===== src/rtl/branch_pkg.sv =====
// Shared branch-resolution types and helpers.
// funct3 codes, op-kind enum and immediate sign extension.
package branch_pkg;

  localparam logic [2:0] F3_BEQ  = 3'b000;
  localparam logic [2:0] F3_BNE  = 3'b001;
  localparam logic [2:0] F3_BLT  = 3'b100;
  localparam logic [2:0] F3_BGE  = 3'b101;
  localparam logic [2:0] F3_BLTU = 3'b110;
  localparam logic [2:0] F3_BGEU = 3'b111;

  typedef enum logic [1:0] {
    OP_NONE,
    OP_BR,
    OP_JAL,
    OP_JALR
  } op_kind_e;

  // Sign-extend the low w bits of v to 32 bits.
  function automatic logic [31:0] sext32(
    input logic [31:0] v,
    input int          w
  );
    logic [31:0] r;
    for (int i = 0; i < 32; i++)
      r[i] = (i < w) ? v[i] : v[5'(w - 1)];
    return r;
  endfunction

endpackage


===== src/rtl/branch_resolve_unit_cmp.sv =====
// Branch condition comparator (combinational).
// Produces taken and illegal from funct3 and the two operands.
module branch_cmp
  import branch_pkg::*;
#(
  parameter int XLEN = 32
) (
  input  logic [2:0]      funct3,
  input  logic [XLEN-1:0] op1,
  input  logic [XLEN-1:0] op2,
  output logic            taken,
  output logic            illegal
);

  // Evaluate the condition; unused encodings flag illegal.
  always_comb begin
    taken   = 1'b0;
    illegal = 1'b0;
    unique case (funct3)
      F3_BEQ:  taken = (op1 == op2);
      F3_BNE:  taken = (op1 != op2);
      F3_BLT:  taken = ($signed(op1) < $signed(op2));
      F3_BGE:  taken = ($signed(op1) >= $signed(op2));
      F3_BLTU: taken = (op1 < op2);
      F3_BGEU: taken = (op1 >= op2);
      default: illegal = 1'b1;
    endcase
  end

endmodule


===== src/rtl/branch_resolve_unit.sv =====
// Registered branch/JAL/JALR resolution stage with valid/ready.
// Optional BRANCH_STATS_EN adds saturating event counters.
module branch_resolve_unit
  import branch_pkg::*;
#(
  parameter int XLEN      = 32,
  parameter int ADDR_W    = 10,
  parameter int IMM_W     = 20,
  parameter int INST_STEP = 4
) (
  input  logic              clk,
  input  logic              rst,
  input  logic              in_valid,
  output logic              in_ready,
  input  logic              is_b,
  input  logic              is_jal,
  input  logic              is_jalr,
  input  logic [2:0]        funct3,
  input  logic [IMM_W-1:0]  imm,
  input  logic [XLEN-1:0]   op1,
  input  logic [XLEN-1:0]   op2,
  input  logic [ADDR_W-1:0] address,
  input  logic              pred_taken,
  input  logic [ADDR_W-1:0] pred_target,
  input  logic              flush,
  output logic              out_valid,
  input  logic              out_ready,
  output logic              taken,
  output logic [ADDR_W-1:0] target_address,
  output logic [ADDR_W-1:0] link_address,
  output logic              redirect,
  output logic              misaligned,
  output logic              illegal
`ifdef BRANCH_STATS_EN
  ,
  output logic [31:0]       stat_branches,
  output logic [31:0]       stat_taken,
  output logic [31:0]       stat_mispredicts
`endif
);

  localparam logic [ADDR_W-1:0] STEP = ADDR_W'(INST_STEP);
  localparam logic [ADDR_W-1:0] MASK = ADDR_W'(INST_STEP - 1);

  op_kind_e          kind;
  logic              multi;
  logic              cmp_taken;
  logic              cmp_ill;
  logic [31:0]       imm32;
  logic [ADDR_W-1:0] imm_x;
  logic [ADDR_W-1:0] link;
  logic [ADDR_W-1:0] pc_tgt;
  logic [ADDR_W-1:0] jr_sum;
  logic [ADDR_W-1:0] jr_tgt;
  logic [ADDR_W-1:0] raw_tgt;
  logic [ADDR_W-1:0] c_target;
  logic              c_taken;
  logic              c_ill;
  logic              c_mis;
  logic              c_redir;
  logic              accept;
  logic              unused_imm;

  assign in_ready = !out_valid || out_ready;
  assign accept   = in_valid && in_ready;

  assign multi = (is_b & is_jal) | (is_b & is_jalr) |
                 (is_jal & is_jalr);

  assign imm32      = sext32(32'(imm), IMM_W);
  assign imm_x      = imm32[ADDR_W-1:0];
  assign unused_imm = ^imm32;
  assign link       = address + STEP;
  assign pc_tgt     = address + imm_x;
  assign jr_sum     = op1[ADDR_W-1:0] + imm_x;
  assign jr_tgt     = {jr_sum[ADDR_W-1:1], 1'b0};

  branch_cmp #(
    .XLEN(XLEN)
  ) u_cmp (
    .funct3 (funct3),
    .op1    (op1),
    .op2    (op2),
    .taken  (cmp_taken),
    .illegal(cmp_ill)
  );

  // Classify the op; multi-hot selects fall to NONE.
  always_comb begin
    kind = OP_NONE;
    unique case ({is_b, is_jal, is_jalr})
      3'b100:  kind = OP_BR;
      3'b010:  kind = OP_JAL;
      3'b001:  kind = OP_JALR;
      default: kind = OP_NONE;
    endcase
  end

  // Resolve decision, target and mispredict for this request.
  always_comb begin
    c_taken = 1'b0;
    c_ill   = multi;
    raw_tgt = pc_tgt;
    unique case (kind)
      OP_BR: begin
        c_taken = cmp_taken;
        c_ill   = cmp_ill;
      end
      OP_JAL:  c_taken = 1'b1;
      OP_JALR: begin
        c_taken = 1'b1;
        raw_tgt = jr_tgt;
      end
      default: ;
    endcase
    if (c_ill)
      c_taken = 1'b0;
    c_target = c_taken ? raw_tgt : link;
    c_mis    = c_taken && ((c_target & MASK) != '0);
    c_redir  = (c_taken != pred_taken) ||
               (c_taken && (pred_target != c_target));
    if (c_ill || c_mis)
      c_redir = 1'b0;
  end

  // Output register: flush beats accept, hold on stall.
  always_ff @(posedge clk) begin
    if (rst) begin
      out_valid      <= 1'b0;
      taken          <= 1'b0;
      target_address <= '0;
      link_address   <= '0;
      redirect       <= 1'b0;
      misaligned     <= 1'b0;
      illegal        <= 1'b0;
    end else if (flush) begin
      out_valid <= 1'b0;
    end else if (accept) begin
      out_valid      <= 1'b1;
      taken          <= c_taken;
      target_address <= c_target;
      link_address   <= link;
      redirect       <= c_redir;
      misaligned     <= c_mis;
      illegal        <= c_ill;
    end else if (out_ready) begin
      out_valid <= 1'b0;
    end
  end

`ifdef BRANCH_STATS_EN
  logic is_ctl_q;
  logic hs;

  assign hs = out_valid && out_ready;

  // Remember whether the held result is a legal control op.
  always_ff @(posedge clk) begin
    if (rst)
      is_ctl_q <= 1'b0;
    else if (accept && !flush)
      is_ctl_q <= (kind != OP_NONE) && !c_ill;
  end

  // Saturating event counters, bumped on output handshake.
  always_ff @(posedge clk) begin
    if (rst) begin
      stat_branches    <= '0;
      stat_taken       <= '0;
      stat_mispredicts <= '0;
    end else if (hs) begin
      if (is_ctl_q && stat_branches != '1)
        stat_branches <= stat_branches + 32'd1;
      if (taken && stat_taken != '1)
        stat_taken <= stat_taken + 32'd1;
      if (redirect && stat_mispredicts != '1)
        stat_mispredicts <= stat_mispredicts + 32'd1;
    end
  end
`endif

endmodule


===== config.mk =====
export PLATFORM = ihp-sg13g2
export DESIGN_NAME = branch_resolve_unit
export DESIGN_NICKNAME = d
export VERILOG_FILES = /design/src/rtl/branch_pkg.sv /design/src/rtl/branch_resolve_unit_cmp.sv /design/src/rtl/branch_resolve_unit.sv
export SDC_FILE = /design/constraint.sdc
export NUM_CORES = 1
export LEC_CHECK = 0
export BUFFER_PORTS_ARGS = -buffer_cell sg13g2_buf_2
export CAP_MARGIN = 0
export CORE_UTILIZATION = 40
export DETAILED_ROUTE_END_ITERATION = 8
export SYNTH_ARGS = -nofsm -noshare
export SYNTH_HDL_FRONTEND = slang
export SYNTH_SLANG_ARGS = --single-unit

===== constraint.sdc =====
create_clock -name clk -period 5.55 [get_ports clk]
set_input_delay 1.665 -clock clk [delete_from_list [all_inputs] [get_ports clk]]
set_output_delay 1.665 -clock clk [all_outputs]
set_load 0.01 [all_outputs]

Yosys cells after proc, flatten, opt, wreduce, memory -nomap -nowiden
Index checks and enable logic that the tools add are counted.
{ "op_classes": {"add_sub_neg": 3, "n_lt_le_gt_ge": 4, "n_eq_ne": 15, "mux": 11, "bitwise": 6, "reduce_logical": 14} }
{ "ops": {"columns": ["op", "count"], "rows": [
  [">= comparator 32 bit", 2],
  ["less-than comparator 32 bit", 2],
  ["== test 32 bit", 1],
  ["!= test 32 bit", 1],
  ["adder 10 bit", 2],
  ["2-to-1 mux 10 bit", 2],
  ["== test 3 bit, second input constant", 5],
  ["adder 10 x 3 -> 10 bit, second input constant", 1],
  ["!= test 10 bit", 1],
  ["nonzero test 10 bit", 1],
  ["== test 3 x 1 -> 1 bit, second input constant", 2],
  ["2-to-1 mux 1 bit", 6],
  ["case mux 1 bit (6 select lines)", 1],
  ["case mux 2 bit (3 select lines)", 1],
  ["OR reduction 6 bit", 1],
  ["== test 2 bit, second input constant", 2],
  ["OR reduction 2 bit", 2],
  ["AND 1 bit", 3],
  ["== test 3 x 2 -> 1 bit, second input constant", 1],
  ["logical AND 1 bit", 3],
  ["zero test 3 bit", 1],
  ["logical OR 1 bit", 3],
  ["== test 2 x 1 -> 1 bit, second input constant", 1],
  ["bitwise OR 1 bit", 2],
  ["other kinds (6)", 6]
]} }
{ "word_totals": {"regBits": 25, "in_bits": 116, "output_inout_bits": 26, "wordCells": 60} }

Depth between registers and ports, before layout
Gate-level depths: netlist of run 1.
{ "depth": {"word_depth": 11, "mapped_depth": 16, "ltp_nobuf": 13} }

By module
Synthesis of run 1 repeated with hierarchy kept, for this count alone.
{ "unflattened": {"hier_cells": 690, "hier_area_um2": 7779.7} }
{ "modules_own_cells": {"columns": ["module", "instances", "cells_per_inst", "area_each_um2", "seq_area_each_um2"], "rows": [
  ["branch_resolve_unit", 1, 462, 5542.7, 1224.7],
  ["branch_cmp", 1, 228, 2237.0, 0.0]
]} }

Worst setup path after synthesis of run 1
Ideal clock, no wire load.
{ "synth_path": {"path_kind": "in2reg", "startpoint": "input port op1[25]", "endpoint": "register target_address[0]", "setup_time_ps": 120, "t_arrival_ps": 3502, "t_required_ps": 5430, "path_slack_ps": 1928, "path_stages": 15, "n_path_buf": 2, "path_cell_list": "xnor2_1 > and4_1 > nand4_1 > nor4_2 > nand4_1 > nor4_2 > xnor2_1 > nor3_1 > or3_1 > o21ai_1 > buf_8 > buf_16 > mux2_1 > nor2_1 > nor3_2"} }
{ "synth_between": {"elab_chain_len": 5, "word_cells_on_any_way": 10, "classes_between": "order compare: 4; eq/ne: 2; mux: 4"} }
{ "synth_lines": {"columns": ["item", "line", "rtl"], "rows": [
  ["from (decl)", "branch_resolve_unit.sv:20", "input logic [XLEN-1:0] op1,"],
  [">= comparator 32 bit, or another cell as far along", "branch_resolve_unit_cmp.sv:25", "F3_BGEU: taken = (op1 >= op2);"],
  ["case mux 1 bit (6 select lines) (*)", "branch_resolve_unit_cmp.sv:19", "unique case (funct3)"],
  ["case mux 1 bit (2 select lines) (*)", "branch_resolve_unit.sv:104", "unique case (kind)"],
  ["2-to-1 mux 1 bit (*)", "branch_resolve_unit.sv:116", "if (c_ill)"],
  ["2-to-1 mux 10 bit (*)", "branch_resolve_unit.sv:118", "c_target = c_taken ? raw_tgt : link;"],
  ["to (signal assigned)", "branch_resolve_unit.sv:141", "target_address <= c_target;"],
  ["to (decl)", "branch_resolve_unit.sv:29", "output logic [ADDR_W-1:0] target_address,"]
]} }
Every way passes the cells marked *; elsewhere a longest branch is shown, timed or not.
A chain may end at the register's enable or synchronous reset.

Final worst setup path of run 1
{ "layout_path": {"startpoint": "input port op2[30]", "endpoint": "register target_address[0]"} }
{ "layout_between": {"elab_chain_len": 5, "word_cells_on_any_way": 10, "classes_between": "order compare: 4; eq/ne: 2; mux: 4"} }
{ "layout_lines": {"columns": ["item", "line", "rtl"], "rows": [
  ["from (decl)", "branch_resolve_unit.sv:21", "input logic [XLEN-1:0] op2,"],
  [">= comparator 32 bit, or another cell as far along", "branch_resolve_unit_cmp.sv:25", null],
  ["case mux 1 bit (6 select lines) (*)", "branch_resolve_unit_cmp.sv:19", null],
  ["case mux 1 bit (2 select lines) (*)", "branch_resolve_unit.sv:104", null],
  ["2-to-1 mux 1 bit (*)", "branch_resolve_unit.sv:116", null],
  ["2-to-1 mux 10 bit (*)", "branch_resolve_unit.sv:118", null]
]} }
Marks and branches as above.

==> results by group, run 1 <==
Global route
  – Largest net degree at the start of global routing: 9
  – Initial antenna violation count: 0
  – Global route overflow: 0
  – Vias in the first global route: 4060
  – All-layer global routing usage: 8.08%
  – First-pass GRT wire length: 25.2 mm

Placed design
  – Post-DP Area: 7720 µm²
  – Placed Instances: 695
  – Dpl hpwl: 13.8 mm
  – PortBufs: 131
  – Gpl congestion: 0.551

Route
  – DRT antenna net count: 0
  – Remaining DRCs: 0
  – TritonRoute pass-1 iters: 4
  – Initial DRC count: 198
  – Via-to-Cell Ratio: 5.66
  – Routed len/inst: 22.6 µm
  – DRT Wirelength: 15.9 mm
  – Vias: 3982

Worst setup path
  – Req. time, crit path: 5.63 ns
  – Largest delay share family, worst path: simple AND/OR/NAND/NOR gates
  – Worst path arrival time: 4.34 ns
  – CP Class: input pin to flop
  – Worst R2R Start: out_valid$_SDFFE_PP0P_
  – Crit. End Element: flop
  – WP buf/inv: 3
  – Max incr delay on CP: 0.33 ns
  – CP max FO: 8
  – CP cell instances: buf_2, nor2b_1, nor4_2, nand4_1, nor4_2, nand4_1, nor4_2, xnor2_1, nor3_1, or3_1, o21ai_1, buf_1, buf_1, mux2_1, nor2_1, nor3_2
  – Setup crit start kind: input pin
  – Critical path's slowest cell: o21ai_1
  – Most common cell on crit path: nor4_2
  – Beginning of the critical path: op2[30]

Clock network
  – CTS Root Cell: buf_4
  – Num CTS Buffers: 5
  – Clock tree from TritonCTS: done
  – PostCTS Resize Cnt: 0
  – Clk buf depth: 2
  – Hold Buf Count CTS: 0
  – Total setup buffers inserted after CTS: 0
  – Clk slew on worst S/H paths: 0.05 ns
  – Clock Sinks: 25
  – Worst skew pair latency: 0.20 ns
  – Max H-tree Level: 2

Floorplanning
  – Starting Density: 41.4%
  – Die area: 26700 µm²
  – Core area: 15900 µm²
  – Chip Width: 163 µm
  – # Taps: 0
  – Die H: 163 µm
  – # IOs: 142
  – Site row count: 33

Power
  – Lkg Pwr: 535 nW
  – Peak supply drop: 0.978 mV
  – Final Power: 0.542 mW
  – PwrDens: 69.5 nW/µm²

Worst hold path
  – Hold path start: target_address[3]$_SDFFE_PP0P_
  – HP Class: flop to flop

STA
  – Worst-margin pin slew: 0.397 ns
  – RSZ-0062 raised after global routing: false
  – Final setup violation count: 0
  – Max-fanout violation count: 0
  – Slew HR: 84.2%
  – Layout Skew: 0.00511 ns
  – Crit path time final: 4.26 ns
  – Post-route setup TNS: 0 ns
  – Fmax achieved: 235 MHz
  – Final-report max-slew violation count: 0
  – Final hold vios: 0
  – Final period util: 76.7%

Finish
  – Fin cells: 703
  – Diodes inserted: 0
  – Final non-filler cell area: 7810 µm²
  – Reg area: 1220 µm²
  – Share of layout cells above drive strength 1: 22.5%
  – Multi-input combinational cell area: 4800 µm²
  – Nets@finish: 818
  – Layout area overhead: 18.4%
  – Fill count: 1026

Synthesis
  – #FFs+latches synth: 25
  – Yosys top cell by area: dfrbpq_1
  – Cell count after synthesis: 554
  – Share of the synthesized area in the top cell type: 18.6%
  – Post-Syn Area: 6590 µm²
  – Distinct cell type count of the synthesized netlist: 41
  – Synth Warn #: 1
  – Synth cell count leaders: 58 x nor2_1, 56 x nand2_1, 38 x a21oi_1
  – Synth Flop Type: dfrbpq_1
  – Mean area per synthesized cell: 11.9 µm²
  – Seq/Total Area, Yosys: 18.6%
  – Synth area leaders: dfrbpq_1 19%, xnor2_1 7.9%, nor2_1 6.4%, nand2_1 6.2%, xor2_1 5.5%
  – Most numerous cell in the Yosys netlist: nor2_1

Job
  – Max Cap Viol: 0

Status
  – Status: finished, final reports clean
[layer usage]
layer   vias to the layer above  global-route usage [%]  wire [µm]
Metal1                     2185                       -          -
Metal2                     1715                    21.3       8850
Metal3                       82                    11.9       6590
Metal4                        0                   0.155        427
Metal5                        -                       0          0
[report_power, final]
part	internal [mW]	total, mW	switching, mW
registers	0.256	0.259	0.00310
clock network	0.0350	0.0774	0.0420
logic	0.0974	0.206	0.109
total	0.388	0.542	0.154
[worst min-delay path, stage by stage (launching register included)]
cell,delay [ns]
dfrbpq_1,0.18
nand2_1,0.03
a21oi_1,0.05
[area by class of cell]
class	count	share of cell area [%]
flip-flops and latches	25	15.7
inverters	30	2.09
multi-input cells	461	61.4
tie cells	25	2.32
repair buffers	154	17.4
clock inverters	3	0.209
clock buffers	5	0.929
[path summary, 6_finish.rpt]
path / to / depth (start not counted) / slack, ns
setup / recovery: target_address[0]$_SDFFE_PP0P_ / 16 / 1.29
hold reg to reg: target_address[3]$_SDFFE_PP0P_ / 2 / 0.30
setup reg to reg: redirect$_SDFFE_PP0P_ / 9 / 4.07
hold / removal: target_address[3]$_SDFFE_PP0P_ / 2 / 0.30
[sequential cells by signal, summed over array words and instances, names as in the netlist]
register and flops:
link_address 10, target_address 10, illegal 1, misaligned 1, out_valid 1, redirect 1
taken 1
[metrics by stage]
step | setup WS, ns | hold WS [ns] | utilization [%]
global placement | 1.06 | 0.283 | 48.5
finish | 1.29 | 0.296 | 49.0
global route | 1.06 | 0.319 | 49.0
detailed placement | 1.06 | 0.285 | 48.5
CTS | 1.28 | 0.299 | 49.0
floorplan | 1.93 | 0.295 | -
[placed cells by master, fill, tap and decap left out, types with 28 or more instances in the layout]
cell type	Yosys	routed
nor2_1	58	58
nand2_1	56	56
nand2b_1	28	28
buf_2	6	131
xnor2_1	36	36
inv_1	30	33
a21oi_1	38	38
o21ai_1	37	37
nor2b_1	28	28
[kinds of logic (layout without fill, tap and decap cells)]
| kind of cell | Yosys count | in the layout | share of synthesized area [%] |
|---|---|---|---|
| simple gates | 276 | 276 | 38.3 |
| compound gates | 113 | 113 | 18.0 |
| buf+inv | 67 | 192 | 8.59 |
| xor+xnor | 61 | 61 | 13.4 |
| flops | 25 | 25 | 18.6 |
| mux | 11 | 11 | 3.05 |
| other cells | 1 | 25 | 0.110 |
Power figures use the tool's default switching activity.
==> run 2, diff against run 1 <==
--- a/config.mk
+++ b/config.mk
@@ -5,10 +5,12 @@
 export SDC_FILE = /design/constraint.sdc
 export NUM_CORES = 1
 export LEC_CHECK = 0
+export ABC_AREA = 1
 export BUFFER_PORTS_ARGS = -buffer_cell sg13g2_buf_2
 export CAP_MARGIN = 0
 export CORE_UTILIZATION = 40
 export DETAILED_ROUTE_END_ITERATION = 8
+export PLACE_DENSITY = 0.66
 export SYNTH_ARGS = -nofsm -noshare
 export SYNTH_HDL_FRONTEND = slang
 export SYNTH_SLANG_ARGS = --single-unit
==> constraint.sdc (replaced) <==
create_clock -name clk -period 4.12 [get_ports clk]
set_input_delay 1.236 -clock clk [delete_from_list [all_inputs] [get_ports clk]]
set_output_delay 1.236 -clock clk [all_outputs]
set_load 0.01 [all_outputs]
==> run 2 against run 1 <==
  * Combinational power increased by 17%
  * Non-clock buffer count is 8 lower
  * Worst hold slack worse by 0.0048 ns
  * Clock skew shrank 0.0045 ns
  * Critical path type unchanged
  * Largest power group unchanged
  * Highest routed layer unchanged
==> results by group, run 2 <==
Floorplanning
  – # IOs: 142
  – # Taps: 0
  – Die H: 156 µm
  – Die area: 24300 µm²
  – Core area: 14100 µm²
  – Starting Density: 41.4%
  – Chip Width: 156 µm
  – Site row count: 31

Clock network
  – Hold Buf Count CTS: 0
  – PostCTS Resize Cnt: 0
  – Total setup buffers inserted after CTS: 0
  – Clock tree from TritonCTS: done
  – Max H-tree Level: 2
  – Worst skew pair latency: 0.19 ns
  – CTS Root Cell: buf_4
  – Num CTS Buffers: 5
  – Clock Sinks: 25
  – Clk slew on worst S/H paths: 0.05 ns
  – Clk buf depth: 2

STA
  – WHS: 0.291 ns
  – RSZ-0062 raised after global routing: false
  – Final-report max-slew violation count: 0
  – Layout Skew: 0.000611 ns
  – Crit path time final: 3.35 ns
  – Fmax achieved: 298 MHz
  – Post-route setup TNS: 0 ns
  – Final setup violation count: 0
  – Slew HR: 87.9%
  – Final period util: 81.3%
  – Worst-margin pin slew: 0.303 ns
  – Max-fanout violation count: 0
  – Final hold vios: 0

Worst setup path
  – Setup crit start kind: input pin
  – Worst R2R Setup Slack: 2.45 ns
  – CP max FO: 6
  – Req. time, crit path: 4.20 ns
  – Reg2reg end: link_address[8]$_SDFFE_PP0P_
  – Stages on worst setup path: 26
  – Worst R2R Start: out_valid$_SDFFE_PP0P_
  – Max incr delay on CP: 0.17 ns
  – Crit. End Element: flop
  – R2r worst-path depth: 9
  – Worst path arrival time: 3.43 ns
  – Most common cell on crit path: nand2_1
  – WP buf/inv: 4
  – Critical path's slowest cell: nand4_1
  – Largest delay share family, worst path: simple AND/OR/NAND/NOR gates
  – CP Class: input pin to flop
  – Beginning of the critical path: op2[28]
  – Crit path to: redirect$_SDFFE_PP0P_

Status
  – Status: finished, final reports clean

Route
  – Wire length on Metal3: 6.34 mm
  – DRT Wirelength: 14.2 mm
  – Remaining DRCs: 0
  – Routed len/inst: 19.5 µm
  – Via-to-Cell Ratio: 5.09
  – Initial DRC count: 157
  – Metal4 wire length: 239 µm
  – Vias: 3714
  – DRT antenna net count: 0
  – Metal2 wire length: 7.65 mm
  – TritonRoute pass-1 iters: 4

Finish
  – Fill count: 922
  – Diodes inserted: 0
  – Layout area overhead: 24.7%
  – Share of layout cells above drive strength 1: 25.0%
  – Most common cell after layout, fill and taps aside: buf_2
  – Nets@finish: 844
  – Biggest regs: link_address x10, target_address x10
  – Reg area: 1220 µm²
  – Fin cells: 729
  – Most frequent cells in the layout: 131 x buf_2, 117 x nand2_1, 81 x inv_1, 53 x o21ai_1, 48 x a21oi_1
  – Multi-input combinational cell area: 4000 µm²

Synthesis
  – Synth area leaders: dfrbpq_1 21%, nand2_1 15%, o21ai_1 8.2%, a21oi_1 7.5%, inv_1 7.3%
  – Synth cell count leaders: 117 x nand2_1, 78 x inv_1, 53 x o21ai_1
  – Share of the synthesized area in the top cell type: 21.0%
  – Mean area per synthesized cell: 10.4 µm²
  – Cell count after synthesis: 564
  – Synth Flop Type: dfrbpq_1
  – Post-Syn Area: 5840 µm²
  – Distinct cell type count of the synthesized netlist: 32
  – Most numerous cell in the Yosys netlist: nand2_1
  – Seq/Total Area, Yosys: 21.0%
  – Synth Warn #: 1
  – Yosys top cell by area: dfrbpq_1
  – #FFs+latches synth: 25

Global route
  – First-pass GRT wire length: 22.0 mm
  – Largest net degree at the start of global routing: 9
  – Initial antenna violation count: 0
  – All-layer global routing usage: 7.73%
  – Global route overflow: 0
  – Vias in the first global route: 3788

Placed design
  – Placed Instances: 721
  – Dpl hpwl: 12.8 mm
  – PortBufs: 131
  – Gpl congestion: 0.536

Power
  – Peak supply drop: 3.64 mV
  – Final Power: 0.695 mW
  – Lkg Pwr: 450 nW
  – PwrDens: 95.4 nW/µm²

Worst hold path
  – HP Class: flop to flop
  – WHS Path Cells: 2

Job
  – Max Cap Viol: 0
[run 2: cell types whose count changed after synthesis, sizes merged, moves of 11 or more]
cell    change
a221oi     -18
and2       -12
buf        -24
inv        +58
mux2       -11
nand2      +81
nand2b     -11
nand3      +27
nor2b      -11
nor3       -15
o21ai      +16
xnor2      -22
[run 2: layer usage]
| metal | share of wire [%] | GRT usage, % |
|---|---|---|
| Metal2 | 54 | 18.5 |
| Metal5 | 0 | 0 |
| Metal3 | 45 | 12.8 |
| Metal4 | 1.7 | 0.282 |
[run 2: cell families after synthesis]
| group | Yosys count | share of synthesized area, % |
|---|---|---|
| AO/OA/AOI/OAI | 110 | 17.5 |
| buffers and inverters | 101 | 10.5 |
| other | 1 | 0.124 |
| flip-flops | 25 | 21.0 |
| XOR/XNOR | 29 | 7.20 |
| AND/OR/NAND/NOR | 298 | 43.7 |
[run 2: worst min-delay path by stage]
| stage | from | end | slack, ns |
|---|---|---|---|
| after floorplan | link_address[4]$_SDFFE_PP0P_ | link_address[4]$_SDFFE_PP0P_ | 0.29 |
| after global placement | link_address[4]$_SDFFE_PP0P_ | link_address[4]$_SDFFE_PP0P_ | 0.27 |
| after detailed placement | link_address[4]$_SDFFE_PP0P_ | link_address[4]$_SDFFE_PP0P_ | 0.28 |
| after CTS | link_address[4]$_SDFFE_PP0P_ | link_address[4]$_SDFFE_PP0P_ | 0.29 |
| after global routing | link_address[4]$_SDFFE_PP0P_ | link_address[4]$_SDFFE_PP0P_ | 0.32 |
| final | link_address[4]$_SDFFE_PP0P_ | link_address[4]$_SDFFE_PP0P_ | 0.29 |
[run 2: layout make-up]
type                    instances  share of cell area (%)
clock inverters                 3                   0.224
flip-flops and latches         25                    16.8
clock buffers                   5                   0.996
multi-input cells             437                    54.9
inverters                      88                    6.82
repair buffers                146                    17.8
tie cells                      25                    2.49
[run 2: worst min-delay path: stages, from the launching register on]
cell	delay, ns
dfrbpq_1	0.18
inv_1	0.03
a21oi_1	0.05
[run 2: power by group]
part	switching, mW	total, mW	internal (mW)
Combinational	0.135	0.242	0.107
Sequential	0.00503	0.351	0.346
Clock	0.0547	0.102	0.0471
[run 2: through the flow]
step	setup slack (ns)	area (µm²)	utilization, %
2_1_floorplan	1.12	6020	-
3_3_place_gp	0.625	7200	51.0
3_5_place_dp	0.583	7200	51.0
4_1_cts	0.783	7290	51.6
5_1_grt	0.471	7290	51.6
6_report	0.769	7290	51.6
==> run 3, diff against run 2 <==
--- a/config.mk
+++ b/config.mk
@@ -10,7 +10,7 @@
 export CAP_MARGIN = 0
 export CORE_UTILIZATION = 40
 export DETAILED_ROUTE_END_ITERATION = 8
-export PLACE_DENSITY = 0.66
+export PLACE_DENSITY = 0.68
 export SYNTH_ARGS = -nofsm -noshare
 export SYNTH_HDL_FRONTEND = slang
 export SYNTH_SLANG_ARGS = --single-unit
==> constraint.sdc (replaced) <==
create_clock -name clk -period 2.8 [get_ports clk]
set_input_delay 0.84 -clock clk [delete_from_list [all_inputs] [get_ports clk]]
set_output_delay 0.84 -clock clk [all_outputs]
set_load 0.01 [all_outputs]
==> run 3 against run 2 <==
  * The run now ends with negative setup slack unresolved
  * Setup slack got worse by 0.78 ns
  * Clock skew grew 0.00073 ns
  * Sequential power rose by 47%
  * Sequential cell count unchanged
  * Die area did not move
  * Cell count grew 15%
  * Non-clock buffer count is 110 higher
  * Clock-buffer cell count unchanged
==> results by group, run 3 (synthesis results as in run 2) <==
Global route
  – Initial antenna violation count: 0
  – All-layer global routing usage: 8.29%
  – Vias in the first global route: 4030
  – First-pass GRT wire length: 23.7 mm
  – Global route overflow: 0
  – Largest net degree at the start of global routing: 9

Floorplanning
  – Site row count: 31
  – Core area: 14100 µm²
  – Chip Width: 156 µm
  – # Taps: 0
  – Die area: 24300 µm²
  – Die H: 156 µm
  – # IOs: 142
  – Starting Density: 41.4%

Placed design
  – Dpl hpwl: 13.6 mm
  – Placed Instances: 818
  – Gpl congestion: 0.526
  – PortBufs: 131

Clock network
  – Max H-tree Level: 2
  – Clk buf depth: 2
  – Clock Sinks: 25
  – Clock tree from TritonCTS: done
  – Hold Buf Count CTS: 0
  – CTS Root Cell: buf_4
  – Num CTS Buffers: 5
  – Worst skew pair latency: 0.20 ns
  – Clk slew on worst S/H paths: 0.05 ns

Route
  – Wire length on Metal3: 6.13 mm
  – Initial DRC count: 190
  – Remaining DRCs: 0
  – Via-to-Cell Ratio: 4.87
  – DRT antenna net count: 0
  – Metal4 wire length: 494 µm
  – Metal2 wire length: 8.75 mm
  – Vias: 4084
  – TritonRoute pass-1 iters: 4
  – Routed len/inst: 18.3 µm
  – DRT Wirelength: 15.4 mm

Finish
  – Biggest regs: link_address x10, target_address x10
  – Nets@finish: 954
  – Most frequent cells in the layout: 132 x buf_2, 119 x buf_1, 114 x nand2_1, 80 x inv_1, 53 x o21ai_1
  – Diodes inserted: 0
  – Layout area overhead: 40.7%
  – Fin cells: 839
  – Fill count: 883
  – Most common cell after layout, fill and taps aside: buf_2
  – Reg area: 1220 µm²
  – Share of layout cells above drive strength 1: 23.4%
  – Final Core Density: 58.3%
  – Multi-input combinational cell area: 4030 µm²

Job
  – Max Cap Viol: 0

Worst setup path
  – Crit. End Element: flop
  – Max incr delay on CP: 0.11 ns
  – Req. time, crit path: 2.89 ns
  – Setup crit start kind: input pin
  – CP max FO: 7
  – Worst path arrival time: 2.89 ns
  – CP Class: input pin to flop
  – Critical path's slowest cell: buf_8

STA
  – Final hold vios: 0
  – Slew HR: 90.9%
  – Worst-margin pin slew: 0.229 ns
  – Layout Skew: 0.00135 ns
  – Crit path time final: 2.81 ns
  – Setup WS post-layout: -0.00798 ns
  – Fmax achieved: 356 MHz
  – RSZ-0062 raised after global routing: true
  – Max-fanout violation count: 0
  – Final-report max-slew violation count: 0
  – Final period util: 100%
  – Final setup violation count: 1

Status
  – Failing checks: negative setup slack
  – Status: complete, but fails checks

Power
  – Peak supply drop: 3.83 mV
  – Lkg Pwr: 402 nW
  – PwrDens: 132 nW/µm²

Worst hold path
  – HP Class: flop to flop
[run 3: cell count changes in the layout (fill, tap and decap cells not counted), moves of 2 or more]
cell,delta
buf_1,+104
nand2_1,-3
a21oi_2,+2
nand2_2,+3
a21oi_1,-2
buf_8,+4
[run 3: routing by layer]
metal | vias to the layer above | track usage (%) | share of wire [%]
Metal4 | 0 | 0.301 | 3.2
Metal5 | - | 0 | 0
Metal2 | 1664 | 21.0 | 57
Metal3 | 86 | 12.8 | 40
Metal1 | 2334 | - | -
[run 3: per-stage QoR]
stage	cell area, µm²	hold WS, ns	setup TNS [ns]	setup WS [ns]	total power [mW]
detailed placement	7930	0.279	-0.148	-0.148	0.920
global route	8220	0.310	-0.333	-0.238	1.15
finish	8220	0.290	-0.00798	-0.00798	1.08
CTS	8020	0.294	0	0.0484	1.07
global placement	7930	0.274	-0.122	-0.122	0.907
floorplan	6020	0.290	0	0.196	0.749
[run 3: area by class of cell]
cell class | count | area share (%)
Clock inverter | 3 | 0.199
Sequential cell | 25 | 14.9
Timing Repair Buffer | 256 | 26.8
Inverter | 88 | 6.07
Multi-Input combinational cell | 437 | 49.0
Clock buffer | 5 | 0.882
Tie cell | 25 | 2.21
[run 3: path summary, 6_finish.rpt]
check | slack (ns) | cells after the start | endpoint | startpoint
worst max-delay path | -0.008 | 32 | redirect$_SDFFE_PP0P_ | op2[27]
worst min-delay path | 0.29 | 2 | link_address[4]$_SDFFE_PP0P_ | link_address[4]$_SDFFE_PP0P_
worst max register to register | 1.67 | 8 | redirect$_SDFFE_PP0P_ | out_valid$_SDFFE_PP0P_
worst min register to register | 0.29 | 2 | link_address[4]$_SDFFE_PP0P_ | link_address[4]$_SDFFE_PP0P_
[run 3: power breakdown]
| part | switching (mW) | internal (mW) |
|---|---|---|
| combinational | 0.216 | 0.198 |
| sequential | 0.00784 | 0.509 |
| clock | 0.0820 | 0.0693 |
| total | 0.306 | 0.777 |
[run 3: timing repair]
action | in CTS | in global routing
gates resized for setup | 0 | 14
setup buffers | 0 | 14
setup endpoints to repair | 0 | 5
[run 3: worst max-delay path: cells and delay by family]
| kind | cells | cell delay, ns |
|---|---|---|
| and+or+nand+nor | 19 | 1.18 |
| buffers and inverters | 11 | 0.74 |
| AOI/OAI and AO/OA | 2 | 0.12 |
